<file path="config.mk">
export PLATFORM = asap7
export DESIGN_NAME = multicycle_ctrl
export DESIGN_NICKNAME = d
export VERILOG_FILES = /design/src/rtl/multicycle_ctrl.sv
export SDC_FILE = /design/constraint.sdc
export NUM_CORES = 1
export LEC_CHECK = 0
export ABC_CLOCK_PERIOD_IN_PS = 240
export BUFFER_PORTS_ARGS = -buffer_cell BUFx4_ASAP7_75t_R
export CORE_MARGIN = 1
export CORE_UTILIZATION = 51
export CORNER = BC
export DETAILED_ROUTE_END_ITERATION = 7
export GPL_ROUTABILITY_DRIVEN = 0
export PLACE_DENSITY = 0.89
export SYNTH_ARGS = -nofsm -noshare
export SYNTH_HDL_FRONTEND = slang
export SYNTH_SLANG_ARGS = --single-unit
export TNS_END_PERCENT = 10
</file>
<file path="constraint.sdc">
# times in ps, capacitances in fF
create_clock -name clk -period 240 [get_ports clk]
set_input_delay 48 -clock clk [delete_from_list [all_inputs] [get_ports clk]]
set_output_delay 48 -clock clk [all_outputs]
set_load 1 [all_outputs]
</file>
<file path="src/rtl/multicycle_ctrl.sv">
// Multi-cycle FETCH/DECODE/EXEC/MEM/WB sequencing controller for the CPU datapath.
// Optional macro MUL_STALL_EN: MUL holds EXEC for MUL_CYCLES cycles and drives mul_busy.
module multicycle_ctrl #(
  parameter int MUL_CYCLES = 4
) (
  input  logic       clk,
  input  logic       rst,
  input  logic [4:0] op,
  input  logic       zero,
  input  logic       imem_ack,
  input  logic       dmem_ack,
  output logic       imem_req,
  output logic       ir_load,
  output logic       dmem_req,
  output logic       mem_read,
  output logic       mem_write,
  output logic       byte_en,
  output logic       mem_reg,
  output logic       alu_src,
  output logic [3:0] alu_ctrl,
  output logic       reg_write,
  output logic [2:0] pc_sel,
  output logic       pc_write,
  output logic       illegal,
  output logic       mul_busy,
  output logic [2:0] state
);

  typedef enum logic [2:0] {
    S_FETCH  = 3'd0,
    S_DECODE = 3'd1,
    S_EXEC   = 3'd2,
    S_MEM    = 3'd3,
    S_WB     = 3'd4,
    S_TRAP   = 3'd5
  } state_t;

  localparam logic [4:0] OP_MUL  = 5'd2;
  localparam logic [4:0] OP_OR   = 5'd4;
  localparam logic [4:0] OP_LBD  = 5'd10;
  localparam logic [4:0] OP_LDW  = 5'd11;
  localparam logic [4:0] OP_STB  = 5'd12;
  localparam logic [4:0] OP_STW  = 5'd13;
  localparam logic [4:0] OP_MOV  = 5'd14;
  localparam logic [4:0] OP_BEQ  = 5'd30;
  localparam logic [4:0] OP_JUMP = 5'd31;

  if (MUL_CYCLES < 1 || MUL_CYCLES > 15) begin : g_bad_mul_cycles
    $error("MUL_CYCLES must be in 1..15");
  end

  state_t     state_q, state_d;
  logic [4:0] op_q, op_d;
  logic       illegal_q, illegal_d;
`ifdef MUL_STALL_EN
  localparam logic [3:0] MUL_LAST = 4'(MUL_CYCLES - 1);
  logic [3:0] mul_cnt_q, mul_cnt_d;
`endif

  function automatic logic op_legal(input logic [4:0] o);
    case (o)
      5'd0, 5'd1, 5'd2, 5'd3, 5'd4,
      OP_LBD, OP_LDW, OP_STB, OP_STW, OP_MOV,
      OP_BEQ, OP_JUMP: op_legal = 1'b1;
      default:         op_legal = 1'b0;
    endcase
  endfunction

  logic is_rtype, is_load, is_store, is_mov, is_beq;
  logic ex_alu_src;
  logic [3:0] ex_alu_ctrl;

  always_comb begin
    is_rtype    = (op_q <= OP_OR);
    is_load     = (op_q == OP_LBD) || (op_q == OP_LDW);
    is_store    = (op_q == OP_STB) || (op_q == OP_STW);
    is_mov      = (op_q == OP_MOV);
    is_beq      = (op_q == OP_BEQ);
    ex_alu_src  = is_load || is_store || is_mov;
    ex_alu_ctrl = '0;
    if (is_rtype)    ex_alu_ctrl = op_q[3:0];
    else if (is_beq) ex_alu_ctrl = 4'd1;
  end

  always_comb begin
    state_d   = state_q;
    op_d      = op_q;
    illegal_d = illegal_q;
`ifdef MUL_STALL_EN
    mul_cnt_d = mul_cnt_q;
`endif
    case (state_q)
      S_FETCH:  if (imem_ack) state_d = S_DECODE;
      S_DECODE: begin
        op_d = op;
        // Flag is set on TRAP entry so it is already high in the first TRAP cycle.
        if (!op_legal(op)) begin
          state_d   = S_TRAP;
          illegal_d = 1'b1;
        end else if (op == OP_JUMP) begin
          state_d = S_FETCH;
        end else begin
          state_d = S_EXEC;
        end
      end
      S_EXEC: begin
        if (is_beq)                    state_d = S_FETCH;
        else if (is_load || is_store)  state_d = S_MEM;
`ifdef MUL_STALL_EN
        else if (op_q == OP_MUL && mul_cnt_q != MUL_LAST) mul_cnt_d = mul_cnt_q + 4'd1;
        else begin
          mul_cnt_d = '0;
          state_d   = S_WB;
        end
`else
        else                           state_d = S_WB;
`endif
      end
      S_MEM:  if (dmem_ack) state_d = is_load ? S_WB : S_FETCH;
      S_WB:   state_d = S_FETCH;
      S_TRAP: illegal_d = 1'b1;
      default: state_d = S_FETCH;
    endcase
  end

  always_ff @(posedge clk) begin
    if (rst) begin
      state_q   <= S_FETCH;
      op_q      <= '0;
      illegal_q <= 1'b0;
`ifdef MUL_STALL_EN
      mul_cnt_q <= '0;
`endif
    end else begin
      state_q   <= state_d;
      op_q      <= op_d;
      illegal_q <= illegal_d;
`ifdef MUL_STALL_EN
      mul_cnt_q <= mul_cnt_d;
`endif
    end
  end

  always_comb begin
    imem_req  = 1'b0;
    ir_load   = 1'b0;
    dmem_req  = 1'b0;
    mem_read  = 1'b0;
    mem_write = 1'b0;
    byte_en   = 1'b0;
    mem_reg   = 1'b0;
    alu_src   = 1'b0;
    alu_ctrl  = '0;
    reg_write = 1'b0;
    pc_sel    = '0;
    pc_write  = 1'b0;
    illegal   = 1'b0;
    mul_busy  = 1'b0;
    state     = '0;
    if (!rst) begin
      illegal = illegal_q;
      state   = state_q;
      case (state_q)
        S_FETCH: begin
          imem_req = 1'b1;
          if (imem_ack) begin
            ir_load  = 1'b1;
            pc_write = 1'b1;
          end
        end
        S_DECODE: begin
          if (op == OP_JUMP) begin
            pc_sel   = 3'd2;
            pc_write = 1'b1;
          end
        end
        S_EXEC: begin
          alu_src  = ex_alu_src;
          alu_ctrl = ex_alu_ctrl;
          if (is_beq) begin
            pc_sel   = 3'd1;
            pc_write = zero;
          end
`ifdef MUL_STALL_EN
          mul_busy = (op_q == OP_MUL) && (mul_cnt_q != MUL_LAST);
`endif
        end
        S_MEM: begin
          dmem_req  = 1'b1;
          mem_read  = is_load;
          mem_write = is_store;
          byte_en   = (op_q == OP_LBD) || (op_q == OP_STB);
        end
        S_WB: begin
          reg_write = 1'b1;
          mem_reg   = is_load;
          alu_src   = ex_alu_src;
          alu_ctrl  = ex_alu_ctrl;
        end
        default: ;
      endcase
    end
  end

endmodule

</file>
==> flow_summary_export.csv, run 1 <==
group,metric,value,unit
outcome,outcome,"completed",
logic_synthesis,synthArstFlopShare,0,
logic_synthesis,synth_compound_area_frac,0.1947,
grt,grt_usage,0.06780,
critical_path,end_kind,"output port",
finish,layout-drive-gt1-share,0.5625,
logic_synthesis,yosysTopAreaCell,"DFFHQNx1",
critical_path,crit_required,192,ps
logic_synthesis,synth_most_common_cell,"OR3x1",
critical_path,cp_top_family,"flip-flops",
sta,worst_pin_slew,52.24,ps
critical_path,cp-start-kind,"flop",
logic_synthesis,synthSimpleGateAreaFrac,0.4432,
clocking,cts.sinks,9,
critical_path,r2r_slack,64,ps
logic_synthesis,yosysWarnings,1,
power,peakVddDrop,0.009284,V
clocking,htreeDepth,1,
logic_synthesis,synth_seq_cells,9,
finish,n_antenna_cell,0,
clocking,clk_latency,29,ps
sta,worst_slack,4.303,ps
critical_path,r2r_end,"state_q[1]$_SDFFE_PP0P_",
sta,min_period,235.7,ps
routing,viasPerCell,6.056,
routing,route.vias.total,1078,
clocking,root_buffer,"BUFx2",
sta,finalSetupViolCount,0,
sta,maxSlewHeadroom,0.8368,
finish,fillers,123,
logic_synthesis,seq_area_frac_synth,0.2151,
logic_synthesis,syn_inst,108,
grt,grt_pass1_vias,1063,
sta,clock.fmax,4243,MHz
clocking,cts_hold_buf,0,
min_path,worst_hold_path.num_cells,2,
sta,post-route-period-util,0.9821,
placement,dpl.cell_count,168,
floorplan,start_util,0.5470,
logic_synthesis,synth_area_leaders,"DFFHQNx1 (22%), OR3x1 (8.6%), OA211x2 (7.6%), AND3x1 (5.7%), AND2x2 (5.0%)",
routing,drc,0,
grt,grt_max_degree,11,
logic_synthesis,synth_xor_area_frac,0.01434,
critical_path,cp_num_buf_inv,2,
routing,drtPass1Iterations,2,
logic_synthesis,syn_area,12.20,µm²
logic_synthesis,synth_adder_area_share,0,
power,p_per_area,27190,nW/µm²
power,power,456.3,µW
logic_synthesis,yosysUniqueCellTypes,32,
placement,place_ws,19.75,ps
floorplan,die-area,47.49,µm²
sta,fin_skew,1.636,ps
clocking,cts_tree,"built",
routing,drtIter0Drc,44,
logic_synthesis,synth_comb_area_leader,"simple AND/OR/NAND/NOR gates",
min_path,min_from,"rst",
logic_synthesis,synth.avg_cell_area,0.1130,µm²
routing,wl_per_cell,1.449,µm
finish,final_nets,155,
clocking,clkSlewWorstSetupHoldPaths,14,ps
critical_path,path_cells,"INVx2, AND5x2, AND3x2, AO21x1, BUFx4",
floorplan,die_h,6.891,µm
finish,instances_no_fill,178,
critical_path,slowest_delay,57,ps
critical_path,reg2reg_from,"state_q[0]$_SDFFE_PP0P_",
placement,port_buffers,28,
floorplan,fp-row-count,17,
clocking,cts_buffers,3,
critical_path,crit_arrival,188,ps
critical_path,reg2reg_depth,6,
sta,fin_hold_ws,36.66,ps
routing,drtAntennaViolNets,0,
finish,fin_area,16.78,µm²
min_path,hp-class,"in2reg",
logic_synthesis,synth_top_area_share,0.2151,
floorplan,die_w,6.891,µm
finish,final_util,0.7523,
sta,fin_setup_tns,0,ps
power,leakage,11.84,nW
floorplan,io_pins,32,
critical_path,cp_slowest_cell,"DFFHQNx1",
routing,routed_wl,258,µm
sta,hold_viol,0,
placement,dpl.hpwl,215.9,µm
logic_synthesis,synth_common_cells,"OR3x1 (12), INVx1 (10), DFFHQNx1 (9), AND3x1 (8), OA211x2 (8)",
critical_path,critPathMaxFanout,7,
floorplan,core_area,22.31,µm²
run,maxCapViolCount,0,
sta,slew_violations,0,
finish,synthToLayoutAreaGrowth,37.52,%
critical_path,critPathKind,"reg2out",
min_path,min_to,"state_q[2]$_SDFFE_PP0P_",
placement,place_area,15.67,µm²
grt,grt.overflow.total,0,
logic_synthesis,ys.flop_type,"DFFHQNx1",
clocking,clockBufferDepth,2,
grt,grt_pass1_wl,440,µm
how the worst max path moves through the flow:
stage	from	to	cells past startpoint
final	op_q[2]$_SDFFE_PP0P_	pc_write	5
after global routing	state_q[2]$_SDFFE_PP0P_	alu_ctrl[1]	5
after CTS	state_q[0]$_SDFFE_PP0P_	pc_write	6
after detailed placement	op[1]	pc_write	7
after global placement	op[1]	pc_write	7
after floorplan	rst	alu_ctrl[1]	5
layout by cell type (no fill, tap or decap), types with 5 or more instances in the layout:
cell | netlist | layout
OR3x1 | 12 | 12
NAND2x1 | 6 | 6
OA211x2 | 8 | 8
BUFx4 | 0 | 28
BUFx3 | 2 | 10
AND2x2 | 7 | 7
INVx1 | 10 | 10
AND3x1 | 8 | 8
DFFHQNx1 | 9 | 5
layout make-up:
| class | count | area, µm² | area share |
|---|---|---|---|
| tie cells | 3 | 0.1312 | 0.007819 |
| well taps | 34 | 0.9914 | 0.05908 |
| flip-flops and latches | 9 | 2.683 | 0.1599 |
| repair buffers | 39 | 3.878 | 0.2311 |
| multi-input cells | 75 | 7.961 | 0.4744 |
| clock buffers | 4 | 0.4520 | 0.02693 |
| inverters | 14 | 0.6853 | 0.04083 |
worst reg2reg max path, stage delays in order (launching register included):
cell and delay (ps):
DFFHQNx2 44, BUFx3 20, INVx1 21, OR3x2 32, AOI21x1 16, OR3x1 16
OA211x2 20
cell families (layout without fill, tap and decap cells):
logic type | count (synthesis) | in the layout
flops | 9 | 9
xor+xnor | 1 | 1
simple gates | 53 | 53
buf+inv | 23 | 57
other cells | 1 | 3
compound gates | 21 | 21
power by group:
| group | total (mW) | internal [mW] | switching, mW |
|---|---|---|---|
| Combinational | 0.255 | 0.136 | 0.118 |
| Sequential | 0.136 | 0.0982 | 0.0379 |
| Clock | 0.0657 | 0.0446 | 0.0211 |
| Total | 0.456 | 0.279 | 0.177 |
state kept, by name, indices dropped and copies added, names as in the netlist:
name       flops
op_q           5
state_q        3
illegal_q      1
routing by layer:
layer / part of all wire / wire (µm) / track usage
M7: 0 / 0 / 0
M6: 0 / 0 / 0
M5: 0.035 / 9 / 0.02189
M4: 0.097 / 25 / 0.02144
M3: 0.48 / 125 / 0.1356
M2: 0.38 / 98 / 0.1505
what timing repair did:
item,CTS,global route
gates resized for setup,4,1
setup buffers,0,6
endpoints found under the setup margin,3,3
pin swaps,0,2
No activity file was read; power rests on OpenSTA's default activity.
==> run 2, diff against run 1 <==
==> constraint.sdc (replaced) <==
# times in ps, capacitances in fF
create_clock -name clk -period 240 [get_ports clk]
set_input_delay 24 -clock clk [delete_from_list [all_inputs] [get_ports clk]]
set_output_delay 24 -clock clk [all_outputs]
set_load 1 [all_outputs]
==> run 2 against run 1 <==
Wire length shrank 5.8%; via count shrank 3.8%; core utilization shrank 4.0 points; clock-buffer cell count is the same; non-clock buffer count shrank 7; sequential power grew 7%; hold slack lost 25 ps; power shrank 12%; final cell count shrank 3.9%; sequential share of layout area grew 0.62 points; clock skew is essentially flat; largest cell class unchanged; highest routed layer unchanged.
==> flow_summary_export.csv, run 2 (synthesized netlist as in run 1, its figures left out) <==
group,metric,value,unit
outcome,outcome,"completed",
critical_path,reg2reg_depth,5,
sta,finalSetupViolCount,0,
grt,grt_usage,0.06424,
floorplan,die-area,47.49,µm²
critical_path,critPathMaxFanout,6,
sta,clock.fmax,4335,MHz
finish,synthToLayoutAreaGrowth,30.23,%
finish,layout-drive-gt1-share,0.5182,
routing,drc,0,
routing,drtPass1Iterations,2,
sta,post-route-period-util,0.9611,
power,leakage,10.67,nW
finish,multi_input_area,7.961,µm²
clocking,htreeDepth,1,
sta,hold_viol,0,
grt,grt.overflow.total,0,
clocking,clockBufferDepth,2,
floorplan,die_h,6.891,µm
critical_path,end_kind,"output port",
finish,n_antenna_cell,0,
min_path,worst_hold_path.num_cells,2,
placement,port_buffers,28,
sta,worst_slack,9.325,ps
finish,register_area,2.639,µm²
run,maxCapViolCount,0,
critical_path,cp-start-kind,"flop",
critical_path,critPathKind,"reg2out",
critical_path,crit_arrival,207,ps
clocking,cts_hold_buf,0,
floorplan,start_util,0.5470,
clocking,clkSlewWorstSetupHoldPaths,12,ps
finish,top_register,"op_q",
floorplan,io_pins,32,
clocking,cts.sinks,9,
sta,rsz0062_at_grt,"false",
clocking,cts_buffers,3,
sta,fin_skew,1.626,ps
sta,fin_setup_tns,0,ps
clocking,root_buffer,"BUFx2",
min_path,min_to,"state_q[2]$_SDFFE_PP0P_",
routing,wl_per_cell,1.421,µm
clocking,cts_resized,0,
critical_path,reg2reg_from,"state_q[0]$_SDFFE_PP0P_",
finish,largest_reg_flops,5,
floorplan,die_w,6.891,µm
routing,routed_wl,243,µm
grt,grt_pass1_vias,979,
min_path,hp-class,"in2reg",
power,p_per_area,25170,nW/µm²
sta,worst_pin_slew,79.94,ps
power,switching_share,0.4180,
grt,grt_max_degree,14,
clocking,cts_tree,"built",
clocking,cts_setup_buffers,0,
power,clkPwrFrac,0.102,
finish,reg_top3,"op_q: 5 flops, state_q: 3 flops, illegal_q: 1 flops",
finish,final_common_cell,"BUFx4",
power,netSwitchingPower,167.2,µW
min_path,min_from,"rst",
grt,grt_pass1_wl,413,µm
sta,slew_violations,0,
sta,maxSlewHeadroom,0.7502,
floorplan,fp-row-count,17,
power,internal-power,232.8,µW
sta,min_period,230.7,ps
placement,place_ws,37.99,ps
finish,final_cell_mix,"BUFx4 (28), OR3x1 (12), INVx1 (10)",
finish,fillers,133,
routing,route.vias.total,1037,
finish,final_nets,148,
placement,dpl.hpwl,209.5,µm
power,power_frac_seq,0.361,
critical_path,r2r_slack,67,ps
critical_path,r2r_end,"state_q[1]$_SDFFE_PP0P_",
routing,drtIter0Drc,7,
power,peakVddDrop,0.009190,V
routing,viasPerCell,6.064,
power,power_frac_comb,0.536,
clocking,clk_latency,28,ps
floorplan,core_area,22.31,µm²
critical_path,crit_required,216,ps
routing,drtAntennaViolNets,0,
run 2: cell types whose count changed in the layout (fill, tap and decap cells not counted), sizes merged:
| cell | previous run | this run |
|---|---|---|
| BUF | 43 | 36 |
run 2: worst max path at each step:
stage | start | end | slack [ps] | cells after the start
finish | state_q[2]$_SDFFE_PP0P_ | alu_ctrl[1] | 9 | 6
floorplan | state_q[2]$_SDFFE_PP0P_ | alu_ctrl[1] | 76 | 5
global route | state_q[2]$_SDFFE_PP0P_ | alu_ctrl[1] | 3 | 6
detailed placement | state_q[1]$_SDFFE_PP0P_ | pc_write | 38 | 6
CTS | state_q[1]$_SDFFE_PP0P_ | pc_write | 6 | 6
global placement | state_q[2]$_SDFFE_PP0P_ | alu_ctrl[1] | 42 | 6
run 2: layout make-up:
type                    instances  share of cell area
inverters                      14             0.04220
clock buffers                   4             0.01835
well taps                      34             0.06239
tie cells                       3            0.008257
repair buffers                 32              0.2018
flip-flops and latches          9              0.1661
multi-input cells              75              0.5009
run 2: metrics by stage:
step | hold WS, ps | area, µm² | utilization | std cells | power, mW
final | 11.46 | 15.89 | 0.7124 | 171 | 0.4000
after global routing | 11.44 | 15.89 | 0.7124 | 171 | 0.4139
after CTS | 11.50 | 15.88 | 0.7118 | 171 | 0.4002
after detailed placement | 42.47 | 15.59 | 0.6987 | 167 | 0.3608
after global placement | 42.47 | 15.59 | 0.6987 | 167 | 0.3572
after floorplan | 36.50 | 12.29 | - | 110 | 0.3278
run 2: per-layer routing:
layer,routed length (µm),up-vias,GRT usage
M1,-,430,-
M2,94,519,0.1408
M3,113,75,0.1185
M4,23,13,0.02830
M5,12,0,0.02802
M6,0,0,0
M7,0,-,0
run 2: power by group through the flow:
stage | sequential [mW] | combinational [mW] | clock (mW)
floorplan | 0.121 | 0.207 | 0
detailed placement | 0.146 | 0.215 | 0
global placement | 0.145 | 0.212 | 0
global route | 0.148 | 0.223 | 0.0431
CTS | 0.144 | 0.215 | 0.0409
finish | 0.145 | 0.215 | 0.0409
run 2: critical path: stages, from the launching register on:
cell and delay [ps]:
DFFHQNx1 57, BUFx3 27, INVx2 10, AND2x4 15, OA21x2 19, AND5x1 30, BUFx4 19
==> run 3, diff against run 2 <==
==> constraint.sdc (replaced) <==
# times in ps, capacitances in fF
create_clock -name clk -period 240 [get_ports clk]
set_input_delay 12 -clock clk [delete_from_list [all_inputs] [get_ports clk]]
set_output_delay 12 -clock clk [all_outputs]
set_load 1 [all_outputs]
==> run 3 against run 2 <==
Largest cell class unchanged; wire length up 1.2%; largest power group unchanged; design area decreased by 0.73%; via count up 1.1%; combinational power hardly changed; clock skew fell by 0.13 ps; critical path depth stayed put.
==> flow_summary_export.csv, run 3 (synthesized netlist as in run 1, its figures left out) <==
group,metric,value,unit
outcome,outcome,"completed",
run,maxCapViolCount,0,
grt,grt.overflow.total,0,
clocking,cts_setup_buffers,0,
clocking,clkSlewWorstSetupHoldPaths,12,ps
sta,finalSetupViolCount,0,
floorplan,io_pins,32,
routing,drtAntennaViolNets,0,
floorplan,fp-row-count,17,
clocking,root_buffer,"BUFx2",
finish,largest_reg_flops,5,
sta,min_period,228.8,ps
grt,grt_pass1_wl,421,µm
sta,slew_violations,0,
clocking,htreeDepth,1,
critical_path,end_kind,"output port",
routing,wl_per_cell,1.447,µm
sta,fin_setup_tns,0,ps
sta,clock.fmax,4370,MHz
critical_path,cp-start-kind,"flop",
sta,worst_pin_slew,83.06,ps
clocking,cts_buffers,3,
routing,drc,0,
finish,layout-drive-gt1-share,0.5074,
critical_path,cp_slowest_cell,"DFFHQNx1",
finish,multi_input_area,7.961,µm²
critical_path,slowest_delay,68,ps
finish,fillers,139,
sta,hold_viol,0,
routing,route.vias.total,1048,
finish,synthToLayoutAreaGrowth,29.28,%
routing,drtPass1Iterations,4,
finish,reg_top3,"op_q: 5 flops, state_q: 3 flops, illegal_q: 1 flops",
grt,grt_max_degree,14,
finish,final_common_cell,"BUFx4",
clocking,clk_latency,28,ps
clocking,cts_tree,"built",
floorplan,die-area,47.49,µm²
critical_path,path_cells,"NAND2x2, NOR2x2, AND3x1, OA21x2, AO21x1, BUFx4",
min_path,hp-class,"in2reg",
critical_path,crit_arrival,217,ps
finish,register_area,2.624,µm²
sta,rsz0062_at_grt,"false",
grt,grt_pass1_vias,1002,
sta,maxSlewHeadroom,0.7404,
sta,fin_skew,1.493,ps
placement,dpl.cell_count,165,
clocking,clockBufferDepth,2,
routing,routed_wl,246,µm
routing,viasPerCell,6.165,
critical_path,critPathMaxFanout,11,
floorplan,die_w,6.891,µm
power,p_per_area,25230,nW/µm²
floorplan,core_area,22.31,µm²
placement,dpl.hpwl,209.1,µm
power,peakVddDrop,0.007453,V
critical_path,crit_required,228,ps
clocking,cts.sinks,9,
finish,final_cell_mix,"BUFx4 (28), OR3x1 (12), INVx1 (10)",
grt,grt_usage,0.06690,
finish,final_nets,147,
power,leakage,10.48,nW
sta,post-route-period-util,0.9535,
finish,top_register,"op_q",
finish,n_antenna_cell,0,
finish,instances_no_fill,170,
floorplan,start_util,0.5470,
placement,port_buffers,28,
critical_path,critPathKind,"reg2out",
routing,drtIter0Drc,12,
floorplan,die_h,6.891,µm
-- run 3: cell types whose count changed in the layout (fill, tap and decap cells not counted) --
cell / previous run / this run
DFFHQNx1: 8 / 9
DFFHQNx2: 1 / 0
BUFx3: 4 / 2
BUFx2: 4 / 5
-- run 3: report_power, final --
part	internal, mW	switching (mW)	leakage (nW)
combinational	0.113	0.102	8.85
clock	0.0220	0.0188	0.174
sequential	0.0955	0.0464	1.45
-- run 3: final cells by class --
cell class,instances,area share
multi-input combinational,75,0.5046
timing repair buffer,31,0.1969
sequential,9,0.1664
tap,34,0.06285
inverter,14,0.04251
clock buffer,4,0.01848
tie,3,0.008318
-- run 3: layer usage --
| metal | GRT usage | vias to the layer above | wire length (µm) |
|---|---|---|---|
| M7 | 0 | - | 0 |
| M6 | 0 | 0 | 0 |
| M5 | 0.03415 | 0 | 11 |
| M4 | 0.02830 | 16 | 28 |
| M3 | 0.1270 | 76 | 114 |
| M2 | 0.1389 | 529 | 92 |
| M1 | - | 427 | - |
-- run 3: critical path: cells and delay by family, from the launching register on --
family | cells | cell delay, ps
AOI/OAI and AO/OA | 2 | 32
and+or+nand+nor | 3 | 68
buffers and inverters | 1 | 18
DFF | 1 | 68
-- run 3: stage by stage --
step           total power, mW  hold WS [ps]  setup slack (ps)  utilization  instance area [µm²]
6_report                0.3980         11.11             11.15       0.7072                15.78
5_1_grt                 0.4118         10.12             4.707       0.7072                15.78
4_1_cts                 0.3978         10.27             12.40       0.7072                15.78
3_5_place_dp            0.3577         30.20             43.81       0.6909                15.41
3_3_place_gp            0.3536         30.49             48.17       0.6909                15.41
2_1_floorplan           0.3278         24.50             81.95            -                12.29
-- run 3: worst paths after layout --
| path | start | end | slack (ps) | cells past startpoint |
|---|---|---|---|---|
| hold reg to reg | illegal_q$_SDFFE_PP0P_ | illegal_q$_SDFFE_PP0P_ | 46 | 2 |
| setup reg to reg | state_q[0]$_SDFFE_PP0P_ | state_q[0]$_SDFFE_PP0P_ | 63 | 5 |
| hold / removal | rst | state_q[2]$_SDFFE_PP0P_ | 11 | 3 |
| setup / recovery | state_q[2]$_SDFFE_PP0P_ | pc_write | 11 | 6 |
-- run 3: timing repair --
item | in CTS | in global routing
gates resized for setup | 0 | 0
hold endpoints to repair | 1 | 0
hold buffers | 1 | 0
